===== config.mk =====
export PLATFORM = ihp-sg13g2
export DESIGN_NAME = multicycle_control
export DESIGN_NICKNAME = d
export VERILOG_FILES = /design/src/rtl/multicycle_control.sv
export SDC_FILE = /design/constraint.sdc
export NUM_CORES = 1
export LEC_CHECK = 0
export BUFFER_PORTS_ARGS = -buffer_cell sg13g2_buf_1
export CAP_MARGIN = 10
export CORE_AREA = 18 18 81 84
export DETAILED_ROUTE_END_ITERATION = 8
export DIE_AREA = 0 0 99 102
export PLACE_DENSITY = 0.56
export SYNTH_ARGS = -nofsm -noshare
export SYNTH_HDL_FRONTEND = slang
export SYNTH_SLANG_ARGS = --single-unit

===== constraint.sdc =====
create_clock -name Clock -period 2.1 [get_ports Clock]
set_clock_uncertainty 0.15 [all_clocks]
set_input_delay 0.525 -clock Clock [delete_from_list [all_inputs] [get_ports Clock]]
set_output_delay 0.525 -clock Clock [all_outputs]
set_load 0.1 [all_outputs]

===== src/rtl/multicycle_control.sv =====
// multicycle_control: multi-cycle Moore sequencer for the 16-bit CPU datapath.
// Steps each instruction through FETCH, DECODE, EXEC, MEM and WB. It drives the
// datapath control lines and the PC/IR write enables, and stalls in MEM until
// the data memory reports MemReady.
//
// Ports:
//   Clock, Reset        rising-edge clock; asynchronous active-high reset
//   Enable              run permission, sampled only in FETCH
//   opcode[3:0]         instruction[15:12], valid from DECODE onward
//   MemReady            data memory finished the current access
//   IRWrite, PCWrite    instruction-register capture / PC update strobe
//   RegDst, Branch, MemRead, MemWrite, RegWrite, MemToReg, ALUSrc, ALUOp[1:0]
//                       datapath controls
//   Busy                high whenever the FSM is not in FETCH
//   IllegalOp           one-cycle pulse on an undefined opcode
//   InstrCount[15:0]    retired-instruction count
//
// Build option: define CTRL_PERF_CNT_EN to include the InstrCount counter.
// Without it, InstrCount is tied to zero and no counter flops are built.
module multicycle_control #(
  parameter logic [3:0] RESET_OPCODE = 4'b0000
) (
  input  logic        Clock,
  input  logic        Reset,
  input  logic        Enable,
  input  logic [3:0]  opcode,
  input  logic        MemReady,
  output logic        IRWrite,
  output logic        PCWrite,
  output logic        RegDst,
  output logic        Branch,
  output logic        MemRead,
  output logic        MemWrite,
  output logic        RegWrite,
  output logic        MemToReg,
  output logic        ALUSrc,
  output logic [1:0]  ALUOp,
  output logic        Busy,
  output logic        IllegalOp,
  output logic [15:0] InstrCount
);

  localparam int unsigned OP_W  = 4;
  localparam int unsigned CNT_W = 16;

  localparam logic [OP_W-1:0] OP_RTYPE = 4'b0000;
  localparam logic [OP_W-1:0] OP_ADDI  = 4'b0001;
  localparam logic [OP_W-1:0] OP_ANDI  = 4'b0010;
  localparam logic [OP_W-1:0] OP_ORI   = 4'b0011;
  localparam logic [OP_W-1:0] OP_BEQ   = 4'b0100;
  localparam logic [OP_W-1:0] OP_LW    = 4'b1000;
  localparam logic [OP_W-1:0] OP_SW    = 4'b1001;

  localparam logic [1:0] ALU_ADD   = 2'b00;
  localparam logic [1:0] ALU_SUB   = 2'b01;
  localparam logic [1:0] ALU_FUNCT = 2'b10;
  localparam logic [1:0] ALU_IMM   = 2'b11;

  typedef enum logic [2:0] {
    FETCH  = 3'd0,
    DECODE = 3'd1,
    EXEC   = 3'd2,
    MEM    = 3'd3,
    WB     = 3'd4
  } state_t;

  state_t          state_q, state_d;
  logic [OP_W-1:0] opcode_q, opcode_d;

  function automatic logic is_legal(input logic [OP_W-1:0] op);
    case (op)
      OP_RTYPE, OP_ADDI, OP_ANDI, OP_ORI, OP_BEQ, OP_LW, OP_SW: is_legal = 1'b1;
      default:                                                 is_legal = 1'b0;
    endcase
  endfunction

  function automatic logic is_itype(input logic [OP_W-1:0] op);
    is_itype = (op == OP_ADDI) || (op == OP_ANDI) || (op == OP_ORI);
  endfunction

  // State and opcode latch
  always_ff @(posedge Clock or posedge Reset) begin
    if (Reset) begin
      state_q  <= FETCH;
      opcode_q <= RESET_OPCODE;
    end else begin
      state_q  <= state_d;
      opcode_q <= opcode_d;
    end
  end

  // Next state and Moore control decode
  always_comb begin
    state_d   = state_q;
    IRWrite   = 1'b0;
    PCWrite   = 1'b0;
    RegDst    = 1'b0;
    Branch    = 1'b0;
    MemRead   = 1'b0;
    MemWrite  = 1'b0;
    RegWrite  = 1'b0;
    MemToReg  = 1'b0;
    ALUSrc    = 1'b0;
    ALUOp     = ALU_ADD;
    IllegalOp = 1'b0;
    Busy      = (state_q != FETCH);
    // The opcode input is valid in DECODE; the latch feeds EXEC and later.
    opcode_d  = (state_q == DECODE) ? opcode : opcode_q;

    case (state_q)
      FETCH: begin
        // The reset state is FETCH, so gate IRWrite to keep every output low in reset.
        IRWrite = Enable & ~Reset;
        if (Enable) state_d = DECODE;
      end

      DECODE: begin
        if (is_legal(opcode)) begin
          state_d = EXEC;
        end else begin
          // Illegal opcode retires as a 2-cycle NOP.
          PCWrite   = 1'b1;
          IllegalOp = 1'b1;
          state_d   = FETCH;
        end
      end

      EXEC: begin
        if (opcode_q == OP_RTYPE) begin
          ALUOp   = ALU_FUNCT;
          RegDst  = 1'b1;
          state_d = WB;
        end else if (is_itype(opcode_q)) begin
          ALUSrc  = 1'b1;
          ALUOp   = ALU_IMM;
          state_d = WB;
        end else if ((opcode_q == OP_LW) || (opcode_q == OP_SW)) begin
          ALUSrc  = 1'b1;
          ALUOp   = ALU_ADD;
          state_d = MEM;
        end else begin
          // BEQ: the datapath selects the target PC through the zero flag.
          ALUOp   = ALU_SUB;
          Branch  = 1'b1;
          PCWrite = 1'b1;
          state_d = FETCH;
        end
      end

      MEM: begin
        // Hold the address computation stable while the memory may stall.
        ALUSrc   = 1'b1;
        ALUOp    = ALU_ADD;
        MemRead  = (opcode_q == OP_LW);
        MemWrite = (opcode_q == OP_SW);
        if (MemReady) begin
          if (opcode_q == OP_LW) begin
            state_d = WB;
          end else begin
            PCWrite = 1'b1;
            state_d = FETCH;
          end
        end
      end

      WB: begin
        RegWrite = 1'b1;
        PCWrite  = 1'b1;
        // Hold EXEC's ALU controls so the write-back value stays stable.
        if (opcode_q == OP_RTYPE) begin
          ALUOp  = ALU_FUNCT;
          RegDst = 1'b1;
        end else if (is_itype(opcode_q)) begin
          ALUSrc = 1'b1;
          ALUOp  = ALU_IMM;
        end else begin
          MemToReg = 1'b1;
          ALUSrc   = 1'b1;
          ALUOp    = ALU_ADD;
        end
        state_d = FETCH;
      end

      default: state_d = FETCH;
    endcase
  end

`ifdef CTRL_PERF_CNT_EN
  logic [CNT_W-1:0] instr_count_q, instr_count_d;

  // Every instruction, illegal NOPs included, pulses PCWrite exactly once.
  always_comb begin
    instr_count_d = instr_count_q;
    if (PCWrite) instr_count_d = CNT_W'(instr_count_q + CNT_W'(1));
  end

  always_ff @(posedge Clock or posedge Reset) begin
    if (Reset) instr_count_q <= '0;
    else       instr_count_q <= instr_count_d;
  end

  assign InstrCount = instr_count_q;
`else
  assign InstrCount = CNT_W'(0);
`endif

endmodule


-- After elaboration in Yosys (flattened, before gate mapping)
Index checks and enable logic that the tools add are counted.
- flip-flop bits (word level): 7
- equal/unequal tests: 17
- reduce and logical (&&, ||, !) cells: 10
- mux-type cells: 39
- bitwise gates (word level): 2
- operators with widths (kind ; number):
    1-bit 2-to-1 mux ; 24
    4-bit by 2-bit equality test with 1-bit output, second input constant ; 4
    4-bit equality test, second input constant ; 4
    3-bit 2-to-1 mux ; 5
    2-bit 2-to-1 mux ; 6
    3-bit one-hot mux with 4 select lines ; 1
    4-bit by 1-bit equality test with 1-bit output, second input constant ; 2
    4-bit logical NOT ; 2
    7-bit OR reduction ; 1
    3-bit by 2-bit equality test with 1-bit output, second input constant ; 2
    4-bit by 3-bit equality test with 1-bit output, second input constant ; 1
    2-bit inequality test, second input constant ; 2
    1-bit one-hot mux with 4 select lines ; 1
    2-bit one-hot mux with 2 select lines ; 1
    3-bit by 1-bit equality test with 1-bit output, second input constant ; 1
    3-bit equality test, second input constant ; 1
    3-bit logical NOT ; 1
    1-bit logical OR ; 3
    1-bit one-hot mux with 3 select lines ; 1
    3-bit nonzero test ; 1
    2-bit AND reduction ; 1
    2-bit OR reduction ; 1
    1-bit bitwise AND ; 1
    1-bit inverter ; 1

-- Logic depth before layout (Yosys ltp)
Gate-level depths: netlist of the first run.
- depth in word-level cells: 6
- gate-level depth with buffers: 4
- gate-level depth less buffers: 4

-- Worst setup path after synthesis of the first run
Ideal clock, no wire load.
- path type: reg2out
- from: register state_q[1]
- to: output port PCWrite
- cell stages (with the launch flop): 4
- arrival time: 1.975 ns
- path slack: -0.550 ns
- path buffers: 0
- cells stage by stage: dfrbpq_1 nand2b_1 nor3_1 or4_1
- longest elaborated chain between the ends: 2
- elaborated cells on any way between the ends: 5
- RTL lines (what ; line ; text):
    start: declaration ; 67 ; state_t state_q, state_d;
    start signal: assignment ; 87 ; state_q <= state_d;
    3-bit equality test, or another cell as far along ; 110 ; case (state_q)
    1-bit one-hot mux with 4 select lines (*) ; 110 ;
    end: declaration ; 29 ; output logic PCWrite,
Every way passes the cells marked *; elsewhere a longest branch is shown, timed or not.

-- Worst setup path in the final report of the first run
- from: input port opcode[3]
- to: output port PCWrite
- longest elaborated chain between the ends: 6
- elaborated cells on any way between the ends: 12
- RTL lines (what ; line ; text):
    start: declaration ; 26 ; input logic [3:0] opcode,
    4-bit by 1-bit equality test with 1-bit output, or another cell as far along ; 71 ; case (op)
    7-bit OR reduction (*) ; 71 ;
    1-bit 2-to-1 mux (*) ; 71 ;
    1-bit 2-to-1 mux (*) ; 110 ;
    1-bit 2-to-1 mux (*) ; 118 ; if (is_legal(opcode)) begin
    1-bit one-hot mux with 4 select lines (*) ; 110 ;
Every way passes the cells marked *; elsewhere a longest branch is shown, timed or not. The select of a mux whose other input is x is not followed.

==> results of run 1 <==
==> logic make-up (layout without fill, tap and decap cells) <==
| family | after synthesis | count (layout) | synth area share (%) |
|---|---|---|---|
| other | 1 | 16 | 0.703 |
| buffers and inverters | 23 | 31 | 15.8 |
| muxes | 3 | 3 | 5.27 |
| and+or+nand+nor | 35 | 35 | 32.0 |
| DFF | 7 | 7 | 33.2 |
| AOI/OAI and AO/OA | 13 | 13 | 13.0 |
==> cell type report <==
cell class	instances	share of cell area, %
clock inverter	1	0.430
tie	16	9.17
multi-input combinational	51	43.7
timing repair buffer	21	14.2
inverter	6	3.01
sequential	7	27.4
clock buffer	3	2.15
==> worst register-to-register path, stage by stage (launching register included) <==
cell and delay, ns:
sg13g2_dfrbpq_1 0.23, sg13g2_or2_1 0.16, sg13g2_nor2_2 0.08, sg13g2_nand2_1 0.09, sg13g2_a221oi_1 0.16
==> where the power goes <==
| part | total, mW | switching [mW] | internal, mW |
|---|---|---|---|
| sequential | 0.329 | 0.0595 | 0.270 |
| clock | 0.0621 | 0.0323 | 0.0297 |
| combinational | 0.656 | 0.493 | 0.163 |
==> cell usage in the layout (no fill, tap or decap) <==
cell             instances
sg13g2_or2_1             3
sg13g2_o21ai_1           5
sg13g2_inv_4             1
sg13g2_buf_4             2
sg13g2_and3_1            2
sg13g2_nor2_2            2
sg13g2_mux2_1            3
sg13g2_a221oi_1          2
sg13g2_buf_1            12
sg13g2_nand3_1           1
sg13g2_dfrbpq_1          5
sg13g2_nand2b_1          6
sg13g2_a21o_1            1
sg13g2_or4_1             1
sg13g2_a21oi_2           1
sg13g2_a21oi_1           3
sg13g2_buf_2            10
sg13g2_nor3_2            5
sg13g2_dfrbpq_2          2
sg13g2_and4_1            1
sg13g2_nand2_1           6
sg13g2_inv_1             6
sg13g2_nor2b_2           1
sg13g2_nor3_1            2
sg13g2_a22oi_1           1
sg13g2_nor2_1            5
sg13g2_tielo            16
==> registers in the layout, indices dropped and copies added, names as in the netlist <==
name      flops
opcode_q      4
state_q       3
==> metal layers <==
metal / wire length, um / vias to the layer above / part of all wire (%) / global-route usage, %
Metal1: - / 293 / - / -
Metal2: 1490 / 252 / 60 / 10.6
Metal3: 987 / 6 / 39 / 4.61
Metal4: 19 / 0 / 0.76 / 0
Metal5: 0 / - / 0 / 0
==> through the flow <==
stage,cells,cell area (um^2),power [mW],hold WS (ns),worst slack (ns)
6_report,105,1270,1.05,0.202,0.196
3_3_place_gp,101,1230,0.988,0.188,0.204
4_1_cts,105,1270,1.05,0.205,0.190
2_1_floorplan,97,1180,0.875,0.160,-0.0897
5_1_grt,105,1270,1.11,0.231,0.146
3_5_place_dp,101,1230,0.992,0.191,0.194
==> final timing paths <==
kind                                                end  slack (ns)                    start  cells past startpoint
worst max-delay path                            PCWrite        0.20                opcode[3]                      6
worst min-delay path            opcode_q[1]$_DFFE_PP0P_        0.20  opcode_q[1]$_DFFE_PP0P_                      1
worst max register to register   state_q[1]$_DFFE_PP0P_        1.08  opcode_q[2]$_DFFE_PP0P_                      4
worst min register to register  opcode_q[1]$_DFFE_PP0P_        0.20  opcode_q[1]$_DFFE_PP0P_                      1
max in group asynchronous        state_q[1]$_DFFE_PP0P_        1.16                    Reset                      2
min in group asynchronous       opcode_q[2]$_DFFE_PP0P_        0.61                    Reset                      2
==> results.txt, run 1 <==
----------------------------------------------------
[Status]
  Status ... finished clean

[Detailed routing]
  Total wire length after detailed routing ... 2.50 mm
  Total via count after detailed routing ... 551
  Antenna violation net count after detailed routing ... 0
  Detailed Routing Iterations Pass 1 ... 4
  Average routed wire per standard cell ... 23.8 um
  Detailed-route vias per instance ... 5.25
  Post-route DRC violation count ... 0
  DRC marker count from the first detailed-route iteration ... 62

[Run]
  Max-cap violation count ... 0

[Global routing]
  Via count of the first global-routing pass ... between 500 and 600
  Antenna violations before repair ... 0
  GRT Residual Overflow ... 0
  Total routing resource utilization after global routing ... 3.64%
  First-pass GRT wire length ... 3.91 mm
  Pin count of the biggest net entering global routing ... 9

[Yosys]
  Count of mapped cells out of synthesis ... 82
  Synth Cell Area ... between 1000 and 1500 um^2
  Share of the yosys chip area belonging to registers ... roughly a third
  Cell taking the most area after synthesis ... sg13g2_dfrbpq_1
  Ranking of synthesized cells by area ... sg13g2_dfrbpq_1, sg13g2_buf_1, sg13g2_mux2_1
  Unique masters post-synth ... 24
  Area share of the largest cell type after synthesis ... around 33%
  Cell with the most instances after synthesis ... sg13g2_buf_1
  Number of synthesized register bits ... 7
  Number of warnings printed during yosys synthesis ... 1
  Most numerous cell types in the synthesized netlist ... sg13g2_buf_1, sg13g2_dfrbpq_1, sg13g2_nand2_1, sg13g2_nand2b_1, sg13g2_nor2_1
  Mean cell area of the mapped netlist ... approximately 13 um^2
  Most common flop cell mapped by yosys ... sg13g2_dfrbpq_1

[Critical path]
  Delay-heaviest family, CP ... simple AND/OR/NAND/NOR gates
  Largest stage delay on the critical path ... 0.20 ns
  Data arrival time of the critical path ... between 1 and 1.5 ns
  Type of element launching the critical path ... input pin
  Cell type of the slowest stage on the worst timing path ... sg13g2_or4_1
  Worst path buffer plus inverter count ... 2
  Critical-path cell list ... buf_1 -> o21ai_1 -> nand2b_1 -> and3_1 -> or4_1 -> buf_4
  Crit end category ... output port
  Critical path required time ... around 1.4 ns
  Worst setup path class ... input pin to output port
  Max FO, Critical Path ... 3

[Timing]
  Fin. max-slew vios ... 0
  RSZ-0062 raised after global routing ... false
  Slew @ Worst Pin ... between 0.4 and 0.5 ns
  Final critical-path share of the clock period ... 90.7%
  Number of max-fanout violations in the final report ... 0
  Peak clock frequency supported by timing ... roughly 0.53 GHz
  Final sum of negative setup slack ... 0 ns
  Endpoints failing setup ... 0
  Number of failing hold endpoints at the final stage ... 0
  Clock period minus worst slack ... 1.90 ns
  Rel. slew slack ... 83.1%

[Placed design]
  Count of port buffers added during placement ... 20
  DP Wirelength ... 2.17 mm
  Final GP Congestion ... 0.473

[Layout]
  Flip-flop and latch area ... 347 um^2
  Count of antenna diodes in the layout ... 0
  Nets ... roughly 110
  Fraction of layout instances using a drive strength above 1 ... 22.9%
  Filler cells ... a little under 300
  Final design utilization ... between 30% and 40%
  Footprint of the multi-input gates ... 553 um^2
  Layout Area Growth over Synthesis ... 22.7%

[Clocking]
  Clk sink count ... 7
  Buffer type at the clock tree root ... sg13g2_buf_2
  Cts-stage hold buffer count ... 0
  Register clock-pin slew on the reported worst setup and hold paths ... ~0.050 ns
  Level count of the clock H-tree ... 1
  Cts bufs inserted ... 3
  Post-CTS setup buffer count ... 0
  Number of gates given a new drive strength after cts ... 0
  TritonCTS clock tree ... built
  Worst-skew pair later-pin latency ... between 0.15 and 0.2 ns
  CTS Buffer Depth ... 2

[Min path]
  Path class of the lowest-slack min-delay path ... flip-flop to flip-flop

[Power and ir drop]
  Leak pwr ... between 150 and 200 nW
  Power per Cell Area ... around 830 nW/um^2
  Max VDD drop ... 2.54 mV

[Floorplanning]
  Vertical die dimension ... about 100 um
  Starting utilization of the core area ... between 20% and 30%
  Horiz. Die Dim ... 99 um
  # Taps ... 0
  Floorplan die area ... 10100 um^2
  Standard-cell rows ... 17
  Total I/O pin count ... 37
  Floorplan Core Area ... 4010 um^2

----------------------------------------------------
Note: power is estimated with default switching activity, not from simulation.
==> run 2: changes to the inputs <==
- ABC_AREA: unset -> 1
==> run 2 against run 1 <==
Global-route usage decreased by 0.24 points. Highest routed layer unchanged. Count of clock-buffer cells in the layout unchanged. Largest power group unchanged. First-iteration DRC count decreased by 69%. Clock power decreased by 3.9%. Fmax increased by 2.2%. Final cell count increased by 11%. Critical path type is now flip-flop to output port.
==> results.txt, run 2 <==
----------------------------------------------------
[Status]
  Status ... finished clean

[Detailed routing]
  Detailed Routing Iterations Pass 1 ... 2
  Antenna violation net count after detailed routing ... 0
  Average routed wire per standard cell ... approximately 20 um
  DRC marker count from the first detailed-route iteration ... 19
  Detailed-route vias per instance ... around 4.7
  Total via count after detailed routing ... around 550
  Total wire length after detailed routing ... 2.32 mm
  WL Metal4 ... 7 um
  Post-route DRC violation count ... 0
  Sum of routed wire segments on Metal2 ... 1.09 mm
  Detail Route Metal3 WL ... 1.22 mm

[Power and ir drop]
  Power share of the combinational group ... a little over three fifths
  Clock network fraction of total power ... 6.1%
  Net switching power ... 0.555 mW
  Total power ... approximately 1 mW
  Leak pwr ... between 150 and 200 nW
  Max VDD drop ... 3.88 mV
  Part of the total power dissipated in sequential elements ... 31.0%
  Net switching share of the total power ... 56.7%
  Internal Dissipation ... 0.424 mW
  Power per Cell Area ... 777 nW/um^2

[Critical path]
  Largest stage delay on the critical path ... 0.25 ns
  Type of element launching the critical path ... flip-flop
  Max FO, Critical Path ... 6
  Crit end category ... output port
  Worst path buffer plus inverter count ... 1
  Critical path required time ... ~1.4 ns
  Worst setup path class ... flip-flop to output port
  Delay-heaviest family, CP ... simple AND/OR/NAND/NOR gates
  Critical-path cell list ... nor2_1 -> nand2_1 -> nand2_2 -> and2_2 -> buf_2
  Data arrival time of the critical path ... between 1 and 1.5 ns
  Number of cells on the worst reg-to-reg path ... 4
  Cell type of the slowest stage on the worst timing path ... sg13g2_nor2_1
  Cell depth of the worst setup path ... 5

[Global routing]
  Total routing resource utilization after global routing ... ~3.4%
  First-pass GRT wire length ... 3.66 mm
  Pin count of the biggest net entering global routing ... 8
  GRT Residual Overflow ... 0
  Via count of the first global-routing pass ... 593
  Antenna violations before repair ... 0

[Yosys]
  Most numerous cell types in the synthesized netlist ... sg13g2_nand2_1, sg13g2_buf_1, sg13g2_inv_1, sg13g2_nor2_1, sg13g2_dfrbpq_1
  Share of the yosys chip area belonging to registers ... about 33%
  Number of synthesized register bits ... 7
  Unique masters post-synth ... 18
  Mean cell area of the mapped netlist ... 11.1 um^2
  Synth Cell Area ... 1030 um^2
  Number of warnings printed during yosys synthesis ... 1
  Cell with the most instances after synthesis ... sg13g2_nand2_1
  Most common flop cell mapped by yosys ... sg13g2_dfrbpq_1
  Cell taking the most area after synthesis ... sg13g2_dfrbpq_1
  Ranking of synthesized cells by area ... sg13g2_dfrbpq_1, sg13g2_nand2_1, sg13g2_buf_1
  Area share of the largest cell type after synthesis ... 33.2%
  Count of mapped cells out of synthesis ... 93

[Clocking]
  Register clock-pin slew on the reported worst setup and hold paths ... 0.05 ns
  Level count of the clock H-tree ... 1
  Cts-stage hold buffer count ... 0
  TritonCTS clock tree ... built
  Number of gates given a new drive strength after cts ... 0
  Clk sink count ... 7
  Cts bufs inserted ... 3
  CTS Buffer Depth ... 2
  Post-CTS setup buffer count ... 0
  Worst-skew pair later-pin latency ... 0.15 ns
  Buffer type at the clock tree root ... sg13g2_buf_2

[Layout]
  Largest registers ranked by flip-flop count ... opcode_q: 4 flops, state_q: 3 flops
  Final design utilization ... between 30% and 40%
  Flip-flop and latch area ... about 340 um^2
  Count of antenna diodes in the layout ... 0
  Final design instance area without fill ... approximately 1300 um^2
  Nets ... 126
  Fraction of layout instances using a drive strength above 1 ... 20.5%
  Leading cell types in the layout, fill and taps excluded ... sg13g2_nand2_1, sg13g2_tielo, sg13g2_buf_1, sg13g2_inv_1, sg13g2_nor2_1
  Filler cells ... 288
  Count of non-filler cells in the finished layout ... 117
  Most common cell after layout, fill and taps aside ... sg13g2_nand2_1
  Largest register by flop count ... opcode_q
  Footprint of the multi-input gates ... 512 um^2
  Max FFs per register ... 4
  Layout Area Growth over Synthesis ... 22.0%

[Run]
  Max-cap violation count ... 0

[Timing]
  Final sum of negative setup slack ... 0 ns
  Clock period minus worst slack ... 1.86 ns
  Final critical-path share of the clock period ... between 80 and 90%
  Slew @ Worst Pin ... 0.426 ns
  RSZ-0062 raised after global routing ... false
  Fin. max-slew vios ... 0
  Number of max-fanout violations in the final report ... 0
  Endpoints failing setup ... 0
  Peak clock frequency supported by timing ... around 0.54 GHz
  Number of failing hold endpoints at the final stage ... 0
  Rel. slew slack ... 83.0%

[Floorplanning]
  # Taps ... 0
  Floorplan Core Area ... about 4000 um^2
  Floorplan die area ... 10100 um^2
  Standard-cell rows ... 17
  Total I/O pin count ... 37
  Starting utilization of the core area ... approximately a quarter
  Vertical die dimension ... 102 um
  Horiz. Die Dim ... 99 um

[Min path]
  Path class of the lowest-slack min-delay path ... flip-flop to flip-flop
  Hold Path Cell Cnt ... 2

[Placed design]
  Cell area reported after detailed placement ... approximately 1200 um^2
  Final GP Congestion ... 0.526
  Count of port buffers added during placement ... 20
  DP Wirelength ... between 2 and 2.5 mm
  Placed insts ... approximately 110

----------------------------------------------------
==> run 2: worst min-delay path, cell delays in order, from the launching register on <==
cell and delay (ns):
sg13g2_dfrbpq_1 0.20, sg13g2_nor2_1 0.07, sg13g2_a21oi_1 0.03
==> run 2: power groups by stage <==
stage / Clock, mW / Combinational (mW) / Sequential [mW]
finish: 0.0597 / 0.615 / 0.304
global route: 0.0694 / 0.661 / 0.310
detailed placement: 0 / 0.618 / 0.307
global placement: 0 / 0.616 / 0.304
floorplan: 0 / 0.517 / 0.299
CTS: 0.0615 / 0.620 / 0.305
==> run 2: cell families (layout without fill, tap and decap cells) <==
logic type	Yosys count	count (layout)	synth area share, %
other	1	16	0.703
buffers and inverters	30	39	18.8
and+or+nand+nor	47	47	40.1
AOI/OAI and AO/OA	8	8	7.20
DFF	7	7	33.2
==> run 2: worst paths after layout <==
kind / startpoint / end / slack (ns)
hold / removal: opcode_q[0]$_DFFE_PP0P_ / opcode_q[0]$_DFFE_PP0P_ / 0.18
min in group asynchronous: Reset / opcode_q[0]$_DFFE_PP0P_ / 0.61
hold reg to reg: opcode_q[0]$_DFFE_PP0P_ / opcode_q[0]$_DFFE_PP0P_ / 0.18
setup reg to reg: opcode_q[2]$_DFFE_PP0P_ / state_q[2]$_DFFE_PP0P_ / 1.00
setup / recovery: opcode_q[2]$_DFFE_PP0P_ / RegDst / 0.24
max in group asynchronous: Reset / state_q[1]$_DFFE_PP0P_ / 1.16
==> run 2: layer usage <==
layer   part of all wire, %  global-route usage, %
Metal2                   47                   7.90
Metal3                   53                   5.87
Metal4                 0.30                      0
Metal5                    0                      0
==> run 2: stage by stage <==
stage / worst slack [ns] / hold WS (ns)
after global routing: 0.149 / 0.226
after CTS: 0.253 / 0.178
final: 0.237 / 0.175
after floorplan: -0.176 / 0.140
after global placement: 0.328 / 0.162
after detailed placement: 0.323 / 0.160
==> run 2: layout make-up <==
type / instances / share of cell area (%)
multi-input combinational: 55 / 40.6
sequential: 7 / 27.4
timing repair buffer: 21 / 13.8
tie: 16 / 9.22
inverter: 14 / 6.34
clock buffer: 3 / 2.16
clock inverter: 1 / 0.432
==> run 3: changes to the inputs <==
- CTS_BUF_LIST: unset -> sg13g2_buf_4
==> run 3 against run 2 <==
Sequential power hardly changed. Final area up 1.3%. Utilization rose by 0.41 points. Routed wire length is 0.17% lower. Largest power group unchanged. Highest routed layer unchanged.
==> results.txt, run 3 (same netlist as run 2, synthesis figures left out) <==
----------------------------------------------------
[Status]
  Status ... finished clean

[Layout]
  Filler cells ... 288
  Leading cell types in the layout, fill and taps excluded ... sg13g2_nand2_1, sg13g2_tielo, sg13g2_buf_1, sg13g2_inv_1, sg13g2_nor2_1
  Largest register by flop count ... opcode_q
  Fraction of layout instances using a drive strength above 1 ... about 21%
  Max FFs per register ... 4
  Layout Area Growth over Synthesis ... 23.5%
  Nets ... roughly 130
  Final design utilization ... 31.8%
  Most common cell after layout, fill and taps aside ... sg13g2_nand2_1
  Largest registers ranked by flip-flop count ... opcode_q: 4 flops, state_q: 3 flops
  Count of antenna diodes in the layout ... 0
  Count of non-filler cells in the finished layout ... ~120

[Critical path]
  Crit end category ... output port
  Cell type of the slowest stage on the worst timing path ... sg13g2_nor2_1
  Largest stage delay on the critical path ... roughly 0.25 ns
  Worst setup path class ... flip-flop to output port
  Max FO, Critical Path ... 6
  First element of the critical path ... opcode_q[2]$_DFFE_PP0P_
  Critical-path cell list ... nor2_1 -> nand2_1 -> nand2_2 -> and2_2 -> buf_2
  Number of cells on the worst reg-to-reg path ... 4
  Type of element launching the critical path ... flip-flop
  Data arrival time of the critical path ... roughly 1.2 ns
  Register-to-Register Setup Slack ... 1.01 ns
  Capture point of the worst path ... RegDst
  Beginning of the worst register-to-register path ... opcode_q[2]$_DFFE_PP0P_
  Critical path required time ... 1.42 ns
  Crit Reg-Reg Endpoint ... state_q[2]$_DFFE_PP0P_

[Placed design]
  Count of port buffers added during placement ... 20
  Final GP Congestion ... about 0.53
  DP Wirelength ... just over 2 mm
  Placed insts ... 113

[Min path]
  Path class of the lowest-slack min-delay path ... flip-flop to flip-flop
  Startpoint of the most critical hold path ... opcode_q[0]$_DFFE_PP0P_

[Timing]
  Fin. max-slew vios ... 0
  Final sum of negative setup slack ... 0 ns
  Final critical-path share of the clock period ... around nine tenths
  Slew @ Worst Pin ... 0.426 ns
  Number of failing hold endpoints at the final stage ... 0
  Endpoints failing setup ... 0
  Final worst hold slack ... 0.172 ns
  Number of max-fanout violations in the final report ... 0
  Clock period minus worst slack ... between 1.5 and 2 ns
  Rel. slew slack ... about 83%
  RSZ-0062 raised after global routing ... false
  Peak clock frequency supported by timing ... 0.536 GHz

[Detailed routing]
  Detailed Routing Iterations Pass 1 ... 2
  Average routed wire per standard cell ... 19.8 um
  Post-route DRC violation count ... 0
  Total wire length after detailed routing ... 2.32 mm
  Detailed-route vias per instance ... 4.74
  Total via count after detailed routing ... around 550
  Antenna violation net count after detailed routing ... 0
  DRC marker count from the first detailed-route iteration ... 16

[Global routing]
  First-pass GRT wire length ... 3.68 mm
  Pin count of the biggest net entering global routing ... 8
  Total routing resource utilization after global routing ... under 10%
  GRT Residual Overflow ... 0
  Antenna violations before repair ... 0
  Via count of the first global-routing pass ... a little under 600

[Floorplanning]
  Starting utilization of the core area ... 25.7%
  Total I/O pin count ... 37
  Standard-cell rows ... 17
  Horiz. Die Dim ... between 90 and 100 um
  # Taps ... 0
  Floorplan Core Area ... 4010 um^2
  Floorplan die area ... 10100 um^2
  Vertical die dimension ... 102 um

[Clocking]
  Level count of the clock H-tree ... 1
  Post-CTS setup buffer count ... 0
  Buffer type at the clock tree root ... sg13g2_buf_4
  CTS Buffer Depth ... 2
  Register clock-pin slew on the reported worst setup and hold paths ... 0.04 ns
  Clk sink count ... 7
  Number of gates given a new drive strength after cts ... 0
  Worst-skew pair later-pin latency ... around 0.16 ns
  Cts bufs inserted ... 3
  Cts-stage hold buffer count ... 0
  TritonCTS clock tree ... built

[Power and ir drop]
  Total power ... around 1 mW
  Max VDD drop ... 3.88 mV
  Leak pwr ... 173 nW
  Power per Cell Area ... 788 nW/um^2

[Run]
  Max-cap violation count ... 0

----------------------------------------------------
==> run 3: through the flow <==
step	instance area (um^2)	worst slack, ns
2_1_floorplan	1170	-0.176
3_3_place_gp	1230	0.328
3_5_place_dp	1230	0.323
4_1_cts	1280	0.251
5_1_grt	1280	0.159
6_report	1280	0.233
==> run 3: how the worst min path moves through the flow <==
stage | cells after the start | slack [ns] | to
global placement | 2 | 0.16 | opcode_q[0]$_DFFE_PP0P_
CTS | 2 | 0.17 | opcode_q[0]$_DFFE_PP0P_
detailed placement | 2 | 0.16 | opcode_q[0]$_DFFE_PP0P_
finish | 2 | 0.17 | opcode_q[0]$_DFFE_PP0P_
floorplan | 2 | 0.14 | opcode_q[0]$_DFFE_PP0P_
global route | 2 | 0.22 | opcode_q[1]$_DFFE_PP0P_
==> run 3: power by group <==
group	internal, mW	switching [mW]
clock	0.0535	0.0316
sequential	0.267	0.0379
combinational	0.128	0.487
==> run 3: area by class of cell <==
class / instances / area, um^2 / share of cell area (%)
clock inverter: 1 / 5.44 / 0.427
inverter: 14 / 79.8 / 6.26
multi-input combinational: 55 / 512 / 40.1
sequential: 7 / 345 / 27.0
tie: 16 / 116 / 9.10
timing repair buffer: 21 / 174 / 13.7
clock buffer: 3 / 43.5 / 3.41
==> run 3: worst max-delay path: cells and delay by family, from the launching register on <==
family	cells	cell delay, ns
simple gates	4	0.62
buf+inv	1	0.21
flops	1	0.20
==> run 3: per-layer routing <==
metal	share of wire, %	GRT usage, %	routed length (um)	vias to the layer above
Metal1	-	-	-	309
Metal5	0	0	0	-
Metal4	0.086	0	2	0
Metal3	53	5.98	1230	2
Metal2	47	7.90	1080	243
